## config.mk

```make
export PLATFORM = asap7
export DESIGN_NAME = command_word_write_sequencer
export DESIGN_NICKNAME = d
export VERILOG_FILES = /design/src/rtl/command_word_write_sequencer.sv
export SDC_FILE = /design/constraint.sdc
export NUM_CORES = 1
export LEC_CHECK = 0
export BUFFER_PORTS_ARGS = -buffer_cell BUFx2_ASAP7_75t_R
export CAP_MARGIN = 20
export CELL_PAD_IN_SITES_DETAIL_PLACEMENT = 1
export CELL_PAD_IN_SITES_GLOBAL_PLACEMENT = 2
export CORE_ASPECT_RATIO = 0.7
export CORE_UTILIZATION = 30
export CORNER = WC
export CTS_CLUSTER_SIZE = 24
export DETAILED_ROUTE_END_ITERATION = 16
export PLACE_DENSITY_LB_ADDON = 0.3
export SLEW_MARGIN = 20
export SYNTH_ARGS = -nofsm -noshare
export SYNTH_HDL_FRONTEND = slang
export SYNTH_SLANG_ARGS = --single-unit
```

## constraint.sdc

```tcl
# times in ps, capacitances in fF
create_clock -name clock -period 620 [get_ports clock]
set_input_delay 124 -clock clock [delete_from_list [all_inputs] [get_ports clock]]
set_output_delay 124 -clock clock [all_outputs]
set_load 1 [all_outputs]
```

## src/rtl/command_word_write_sequencer.sv

```systemverilog
// command_word_write_sequencer
// Samples the CPU write cycle, detects the rising edge of the write strobe,
// classifies the written byte as ICW1..ICW4 or OCW1..OCW3, and drives it onto
// the internal data bus with one single-cycle strobe for the matching register.
module command_word_write_sequencer (
  input  logic       clock,
  input  logic       reset_n,
  input  logic       chip_select_n,
  input  logic       write_enable_n,
  input  logic       address,
  input  logic [7:0] data_bus_in,
  output logic [7:0] internal_data_bus,
  output logic       write_initial_command_word_1,
  output logic       write_initial_command_word_2,
  output logic       write_initial_command_word_3,
  output logic       write_initial_command_word_4,
  output logic       write_operation_control_word_1,
  output logic       write_operation_control_word_2,
  output logic       write_operation_control_word_3,
  output logic       initialization_in_progress,
  output logic       end_of_initialization
);

  typedef enum logic [2:0] {
    UNINIT    = 3'd0,
    WAIT_ICW2 = 3'd1,
    WAIT_ICW3 = 3'd2,
    WAIT_ICW4 = 3'd3,
    READY     = 3'd4
  } state_t;

  state_t     state;
  state_t     next_state;

  logic       we_q;
  logic       cs_q;
  logic       address_q;
  logic [7:0] data_q;
  logic       write_done;

  logic       cascade_mode;
  logic       icw4_needed;
  logic       latch_flags;
  logic       load_bus;

  logic       icw1_next;
  logic       icw2_next;
  logic       icw3_next;
  logic       icw4_next;
  logic       ocw1_next;
  logic       ocw2_next;
  logic       ocw3_next;
  logic       eoi_next;
  logic       in_wait_state;

  // Hold the bus values of the last low cycle of the write strobe.
  always_ff @(posedge clock) begin
    if (!reset_n) begin
      we_q      <= 1'b1;
      cs_q      <= 1'b1;
      address_q <= 1'b0;
      data_q    <= 8'h00;
    end else begin
      we_q <= write_enable_n;
      if (!write_enable_n) begin
        cs_q      <= chip_select_n;
        address_q <= address;
        data_q    <= data_bus_in;
      end
    end
  end

  // A write ends on the low-to-high edge of the strobe; deselected writes never count.
  assign write_done = ~we_q & write_enable_n & ~cs_q;

  assign in_wait_state = (state == WAIT_ICW2) || (state == WAIT_ICW3) ||
                         (state == WAIT_ICW4);

  // Decode the completed write against the current sequencing state.
  always_comb begin
    next_state  = state;
    icw1_next   = 1'b0;
    icw2_next   = 1'b0;
    icw3_next   = 1'b0;
    icw4_next   = 1'b0;
    ocw1_next   = 1'b0;
    ocw2_next   = 1'b0;
    ocw3_next   = 1'b0;
    latch_flags = 1'b0;
    load_bus    = 1'b0;
    eoi_next    = 1'b0;

    if (write_done) begin
      if (!address_q && data_q[4]) begin
        // ICW1 is always honoured and restarts whatever sequence was running.
        icw1_next   = 1'b1;
        latch_flags = 1'b1;
        load_bus    = 1'b1;
        next_state  = WAIT_ICW2;
      end else begin
        case (state)
          WAIT_ICW2: begin
            if (address_q) begin
              icw2_next = 1'b1;
              load_bus  = 1'b1;
              if (cascade_mode)
                next_state = WAIT_ICW3;
              else if (icw4_needed)
                next_state = WAIT_ICW4;
              else
                next_state = READY;
            end
          end
          WAIT_ICW3: begin
            if (address_q) begin
              icw3_next  = 1'b1;
              load_bus   = 1'b1;
              next_state = icw4_needed ? WAIT_ICW4 : READY;
            end
          end
          WAIT_ICW4: begin
            if (address_q) begin
              icw4_next  = 1'b1;
              load_bus   = 1'b1;
              next_state = READY;
            end
          end
          READY: begin
            load_bus = 1'b1;
            if (address_q)
              ocw1_next = 1'b1;
            else if (data_q[3])
              ocw3_next = 1'b1;
            else
              ocw2_next = 1'b1;
          end
          default: begin
            next_state = state;
          end
        endcase
      end
    end

    eoi_next = in_wait_state && (next_state == READY);
  end

  // Sequencing state register.
  always_ff @(posedge clock) begin
    if (!reset_n)
      state <= UNINIT;
    else
      state <= next_state;
  end

  // Mode flags taken from ICW1: SNGL=0 means cascade, IC4 requests ICW4.
  always_ff @(posedge clock) begin
    if (!reset_n) begin
      cascade_mode <= 1'b0;
      icw4_needed  <= 1'b0;
    end else if (latch_flags) begin
      cascade_mode <= ~data_q[1];
      icw4_needed  <= data_q[0];
    end
  end

  // Registered strobes, end-of-init pulse and the internal data bus.
  always_ff @(posedge clock) begin
    if (!reset_n) begin
      internal_data_bus              <= 8'h00;
      write_initial_command_word_1   <= 1'b0;
      write_initial_command_word_2   <= 1'b0;
      write_initial_command_word_3   <= 1'b0;
      write_initial_command_word_4   <= 1'b0;
      write_operation_control_word_1 <= 1'b0;
      write_operation_control_word_2 <= 1'b0;
      write_operation_control_word_3 <= 1'b0;
      end_of_initialization          <= 1'b0;
    end else begin
      if (load_bus)
        internal_data_bus <= data_q;
      write_initial_command_word_1   <= icw1_next;
      write_initial_command_word_2   <= icw2_next;
      write_initial_command_word_3   <= icw3_next;
      write_initial_command_word_4   <= icw4_next;
      write_operation_control_word_1 <= ocw1_next;
      write_operation_control_word_2 <= ocw2_next;
      write_operation_control_word_3 <= ocw3_next;
      end_of_initialization          <= eoi_next;
    end
  end

  assign initialization_in_progress = in_wait_state;

endmodule

```

==> results of run 1 <==
-- worst min path at each step --
stage | to | cells after the start
after floorplan | state[1] | 1
after global placement | write_operation_control_word_2 | 1
after detailed placement | write_operation_control_word_2 | 1
after CTS | cs_q | 4
after global routing | data_q[2] | 2
final | cs_q | 4
-- state kept, by name, indices dropped and copies added, names as in the netlist --
| name | cells |
|---|---|
| cascade_mode | 1 |
| write_initial_command_word_4 | 1 |
| write_operation_control_word_1 | 1 |
| data_q | 8 |
| write_operation_control_word_3 | 1 |
| address_q | 1 |
| end_of_initialization | 1 |
| write_operation_control_word_2 | 1 |
| icw4_needed | 1 |
| internal_data_bus | 8 |
| write_initial_command_word_3 | 1 |
| write_initial_command_word_1 | 1 |
| cs_q | 1 |
| write_initial_command_word_2 | 1 |
| we_q | 1 |
| state | 3 |
-- report_power, final --
group          switching [mW]  internal, mW  leakage (nW)
combinational         0.00291       0.00275           196
sequential            0.00114        0.0489          84.8
clock                  0.0160        0.0115          9.55
-- cells in the final DEF (no fill, tap or decap), types with 2 or more instances in the layout --
cell,count
INVx1,25
OA21x2,4
NAND2x1,18
AND3x1,7
AO21x1,8
AND2x2,8
OR2x2,3
AND5x1,2
BUFx2,34
DFFHQNx1,32
BUFx4f,2
OR3x1,3
OA211x2,20
AND4x1,2
-- critical path: stages (launching register included) --
cell and delay (ps):
DFFHQNx1 116, NAND2x1 36, AND2x2 36, BUFx2 27
-- layer usage --
layer  track usage [%]  routed length (microns)  share of wire (%)  vias to the layer above
M1                   -                        -                  -                      553
M2               10.33                      181                 49                      671
M3               7.172                      143                 39                       45
M4               2.014                       24                6.5                       20
M5               2.235                       18                4.9                        0
M6                   0                        0                  0                        0
M7                   0                        0                  0                        -
-- final cells by class --
type | instances | area (sq um) | area share, %
sequential | 32 | 9.331 | 40.05
multi-input combinational | 84 | 8.631 | 37.05
timing repair buffer | 29 | 2.114 | 9.074
tap | 50 | 1.458 | 6.258
inverter | 25 | 1.094 | 4.693
clock buffer | 7 | 0.5978 | 2.566
clock inverter | 1 | 0.07290 | 0.3129
-- cells by family (layout without fill, tap and decap cells) --
group / after synthesis / count (layout)
buf+inv: 50 / 62
simple gates: 47 / 47
compound gates: 37 / 37
flops: 32 / 32
==> results.md, run 1 <==
- The run finished with clean final reports.
- For this run, the number of Yosys warnings is 1.
- The clock latency at the later pin of the worst-skew pair is 75 ps.
- In this run, the number of DRC markers left after iteration 0 of detailed routing was 41.
- The worst register-to-register path ends at internal_data_bus[7].
- The reg-to-reg setup timing slack is about 230 ps.
- Once detailed placement completed, the half-perimeter wirelength came to 293.2 microns.
- For this design, the CTS-stage hold fixing added 0 buffers.
- The core region area is about 68 sq um.
- The number of pins with negative max-slew slack in the final report came to 0.
- The placed cell area is 22.63 sq um.
- The complex-gate fraction of the synthesized area is slightly below 20%.
- The total negative slack is 0 ps.
- The worst setup path is of the reg -> out kind.
- TritonCTS created 5 clock buffers.
- The die covers 109.7 sq um.
- The number of detailed-routing iterations run before antenna repair is 3.
- The TritonCTS clock tree is done.
- On the final layout, the worst hold slack is roughly 89 ps.
- The cell chosen for the clock root is BUFx2.
- The placement-stage worst setup slack is about 190 ps.
- Headroom to the max-slew limit came out at 59.34%.
- The distinct cell type count after synthesis is 25.
- At the end of routability-driven placement, the weighted congestion stood at 0.5275.
- For this block, the routed nets add up to approximately 370 microns of wire.
- Sequential cells were found to cover between 40% and 50% of the synthesized design area.
- From left edge to right edge, the die measures approximately 12 microns.
- Entering global routing, the biggest net connects 29 pins.
- The maximum vdd drop is approximately 700 uV.
- The synthesized netlist devotes slightly above 20% of its cell area to simple gates.
- Of the cells placed in the final design, the portion with a size suffix greater than 1 is around two fifths.
- Gates resized during post-CTS repair numbered 0.
- The path class of the tightest hold or removal check is in -> reg.
- The first-pass GRT wire length is between 600 and 700 microns.
- The cell with the most instances after synthesis is DFFHQNx1.
- The leakage power of the design is around 290 nW.
- The worst path needs slightly above 400 ps of the cycle, external delays included.
- The number of primary I/O pins is 30.
- In this run the tool buffered the top-level ports with 29 buffer cells.
- The clock sink total is 32.
- For the worst setup path, the data arrival time is slightly below 300 ps.
- In the synthesized netlist the async set-or-reset flop fraction comes to 0%.
- In the synthesized netlist, the number of instances is between 150 and 200.
- The number of global-route vias before repair is approximately 1,300.
- Once routing completed, OpenROAD measured the worst setup slack at between 200 and 250 ps.
- By area the synthesized netlist is led by DFFHQNx1 (44%), OA211x2 (11%), NAND2x1 (7.4%).
- STA puts the critical path data required time at between 400 and 500 ps.
- The final number of hold-violating endpoints was 0.
- Excluding fillers, the count of instances in the completed layout stands at between 200 and 250.
- In the final design database the tool counted 190 nets.
- The number of buffers added for setup after CTS is 0.
- The deepest clock path buffer count is 2.
- Of all nets on the critical path, the largest fanout is 6.
- The peak clock frequency supported by timing is roughly 2400 MHz.
- The endpoint class of the critical path is a primary output.
- The transition time at the pin with the least slew margin is 130.1 ps.
- The number of nets with antenna violations after routing is 0.
- The final number of setup-violating endpoints is 0.
- Synthesis produced a netlist with a net count of 179.
- In the routed design, unresolved DRC markers number 0.
- By area, the combinational part of the netlist is dominated by simple AND/OR/NAND/NOR gates.
- The chip height is 9.067 microns.
- The parity-gate share of the synthesized area counting xor and xnor cells is 0%.
- The initial core utilization is between 30% and 40%.
- The share of the cycle needed by the critical path after routing is 66.79%.
- After floorplanning, the core was divided into 25 placement rows.
- The launching instance or port of the critical path is state[1].
- The post-synthesis adder-cell area fraction is 0%.
- The largest total area in the synthesized netlist belongs to DFFHQNx1.
- The worst reg2reg path startpoint is state[1].
- Once layout is complete, the utilization of the core stands at approximately a third.
- In this run the worst setup path terminates at initialization_in_progress.
- The total number of vias is ~1,300.
- The nature of the critical path startpoint is a flip-flop.
- The mean instance size in the synthesized netlist is between 0.1 and 0.15 sq um.
- In this run, synthesis produced a sequential element count of 32.
- The H-tree was split into 2 levels.
- The main flop type after synthesis is DFFHQNx1.
- Setup repair after global routing left no endpoint under its margin.
- The clock arrives with 6.920 ps of skew.
- The via count normalized by instance count is around 5.7.
- The cell area after layout is roughly 23 sq um.
- The detailed-route wire length per cell is 1.618 microns.
- The start point of the worst min-delay path is chip_select_n.
- Overall power consumption after layout is estimated at roughly 0.083 mW.
- The number of antenna diodes in the final layout is 0.
- Including well taps, the total number of placed cells is 220.
- After filler insertion, the fill cell instance count of the layout stands at around 400.
- The combined global-route utilization of all metal layers is ~4.4%.
- The path depth of the worst reg2reg path is 4.
- The synthesized netlist occupies a cell area of between 20 and 25 sq um.
- Max-cap violations in this run came to 0.
- Counting instances in the post-synthesis netlist gives the leading cell types as DFFHQNx1 (32), INVx1 (25), OA211x2 (20).
- The ratio of total power to cell area is about 3600 mW/mm^2.
- From synthesis to final layout, the design area changed by 8.858%.
- The proportion of netlist area held by the largest area contributor is a little over two fifths.
- Clock-pin slew was measured on the worst setup and hold paths at 47 ps.
- The overflow left after global routing is 0.
Note: power is estimated with default switching activity, not from simulation.
==> inputs of run 2 (changes only) <==
==> constraint.sdc (replaced) <==
# times in ps, capacitances in fF
create_clock -name clock -period 375 [get_ports clock]
set_input_delay 75 -clock clock [delete_from_list [all_inputs] [get_ports clock]]
set_output_delay 75 -clock clock [all_outputs]
set_load 1 [all_outputs]
==> results.md, run 2 (synthesized netlist as in run 1, its figures left out) <==
- The flow ran to the end, and the final reports show no timing, DRC or antenna violations.
- The die is ~12 microns wide.
- At the end of the flow, the number of nets in the layout was 197.
- In this run the power spent charging and discharging nets is roughly 0.032 mW.
- The worst hold margin is 37.12 ps.
- Summed over all nets, wire length on M3 after detailed routing comes to around 160 microns.
- The library cells used most frequently in the layout, excluding fill and tap cells, are BUFx2 (41), DFFHQNx1 (32), INVx1 (25).
- The final number of hold-violating endpoints is 0.
- The via count normalized by instance count is ~5.7.
- The number of detailed-routing iterations run before antenna repair is 4.
- After detailed routing, the average wire length per cell comes to 1.638 microns.
- The highest net fanout along the worst path is 7.
- The fraction of power spent switching nets is around a quarter.
- The ratio of total power to cell area is 5742 mW/mm^2.
- The worst hold path was traced through 2 stages.
- The core region is between 60 and 70 sq um.
- Max-cap violations in this run came to 0.
- The reg-to-reg setup timing slack is approximately 12 ps.
- The post-route M2 wirelength is 179 microns.
- The routed length on M4 is 29 microns.
- Global routing consumed, over all layers together, under 10% of the routing resources.
- The clock latency at the later pin of the worst-skew pair is roughly 75 ps.
- The number of global-route vias before repair was 1,369.
- The peak clock frequency supported by timing is between 2000 and 3000 MHz.
- 0 antenna diodes ended up in the layout.
- STA classifies the critical path endpoint as a flip-flop.
- In this run, the number of DRC markers left after iteration 0 of detailed routing was 30.
- Counting cells, the worst reg-to-reg path comes to 5.
- The sequential cell fraction of total power is about three fifths.
- The number of pins with negative max-slew slack in the final report is 0.
- In this run the critical register-to-register path is launched from state[0].
- The initial core utilization is about a third.
- At the end of routability-driven placement, the weighted congestion stood at between 0.5 and 0.6.
- The routed design has between 300 and 400 microns of wire.
- The number of primary I/O pins is 30.
- The clock skew after layout is around 5.6 ps.
- The total negative slack is 0 ps.
- The maximum number of pins on one net before global-route repair is 25.
- The layout-stage area growth over the synthesis result is 11.17%.
- For the pin with the worst max-slew slack, the measured transition is around 110 ps.
- Per report_power, the clock group accounts for around a third of the total.
- Buffers inserted during clock tree synthesis total 5.
- In the routed design, unresolved DRC markers number 0.
- The clock slew at the register clock pins of the worst setup and hold paths is 45 ps.
- The H-tree was split into 2 levels.
- Clock tree synthesis found a total of 32 sinks.
- The part of the power in combinational logic is 7.4%.
- The worst hold-check path type is in -> reg.
- The required time of the critical path is between 400 and 500 ps.
- The final HPWL from detailed placement is around 320 microns.
- STA classifies the critical path startpoint as a flip-flop.
- The number of nets with antenna violations after routing is 0.
- The row count is 25.
- The start point of the worst min-delay path is reset_n.
- Data on the critical path arrives at its endpoint at about 440 ps.
- The type of the worst setup path is reg -> reg.
- The deepest clock path buffer count is 2.
- The path with the worst hold slack has its endpoint at write_initial_command_word_1.
- The maximum vdd drop is 1258 uV.
- In this run the tightest slew margin relative to its limit is about two thirds.
- The final route contains roughly 1,300 vias.
- The internal power of the cells totals ~0.10 mW.
- Port buffering added 29 buffers.
- The clock period could shrink to roughly 360 ps.
- The final number of setup-violating endpoints is 0.
- The die covers 109.7 sq um.
- The die is slightly above 9 microns tall.
- In the final layout, the registers with the most flip-flops are data_q (8), internal_data_bus (8), state (3).
- The library cell used most frequently in the layout, excluding fill and tap cells, is BUFx2.
- Setup repair after global routing left no endpoint under its margin.
- The cell chosen for the clock root is BUFx2.
- The first global-routing pass estimated around 640 microns of wire.
- The share of the cycle needed by the critical path after routing is 96.83%.
- After global routing the overflow that remains totals 0.
- The analysis attributes to cell leakage a power of ~300 nW.
- TritonCTS built the clock tree.
- Cells fill about a third of the core in the end.
- The fraction of layout cells with a size suffix above 1 is between 40% and 50%.
- The number of hold buffers added after cts is 0.
- The reg-to-reg endpoint is internal_data_bus[3].
[run 2: final cells by class]
type / count / area (sq um)
sequential: 32 / 9.331
timing repair buffer: 36 / 2.654
fill: 402 / 44.00
tap: 50 / 1.458
multi-input combinational: 84 / 8.631
clock buffer: 8 / 0.6269
inverter: 25 / 1.094
[run 2: worst max-delay path by stage]
stage,from,to,slack (ps),cells past startpoint
after floorplan,state[1],internal_data_bus[0],8,6
after global placement,write_enable_n,state[2],39,5
after detailed placement,write_enable_n,state[2],34,5
after CTS,state[1],initialization_in_progress,7,4
after global routing,state[1],initialization_in_progress,0.2,4
final,state[0],internal_data_bus[3],12,5
[run 2: power by group through the flow]
| stage | Sequential, mW | Combinational, mW | Clock [mW] |
|---|---|---|---|
| global route | 0.0830 | 0.0107 | 0.0470 |
| detailed placement | 0.0862 | 0.0102 | 0 |
| finish | 0.0829 | 0.0101 | 0.0436 |
| global placement | 0.0861 | 0.0101 | 0 |
| floorplan | 0.0859 | 0.00923 | 0 |
| CTS | 0.0829 | 0.0102 | 0.0443 |
[run 2: per-stage QoR]
| step | instance area, sq um | cells | power [mW] | setup slack [ps] |
|---|---|---|---|---|
| floorplan | 21.40 | 166 | 0.09512 | 7.508 |
| global placement | 23.23 | 228 | 0.09618 | 39.36 |
| detailed placement | 23.23 | 228 | 0.09642 | 34.37 |
| CTS | 23.85 | 236 | 0.1374 | 7.228 |
| global route | 23.79 | 235 | 0.1407 | 0.1679 |
| finish | 23.79 | 235 | 0.1366 | 11.89 |
[run 2: what timing repair did]
action                                  in CTS  in global routing
gates resized for setup                      0                  1
setup buffers                                0                  0
endpoints found under the setup margin       0                  1
[run 2: layer usage]
metal / track usage, % / share of wire (%)
M4: 1.978 / 7.5
M3: 8.058 / 41
M2: 10.62 / 46
M7: 0 / 0
M5: 2.195 / 5.2
M6: 0 / 0
[run 2: worst max-delay path, cell delays in order (launching register included)]
cell      delay [ps]
DFFHQNx1         107
AND2x2            52
OR3x1             64
BUFx2             50
AO21x1            36
OA211x2           53
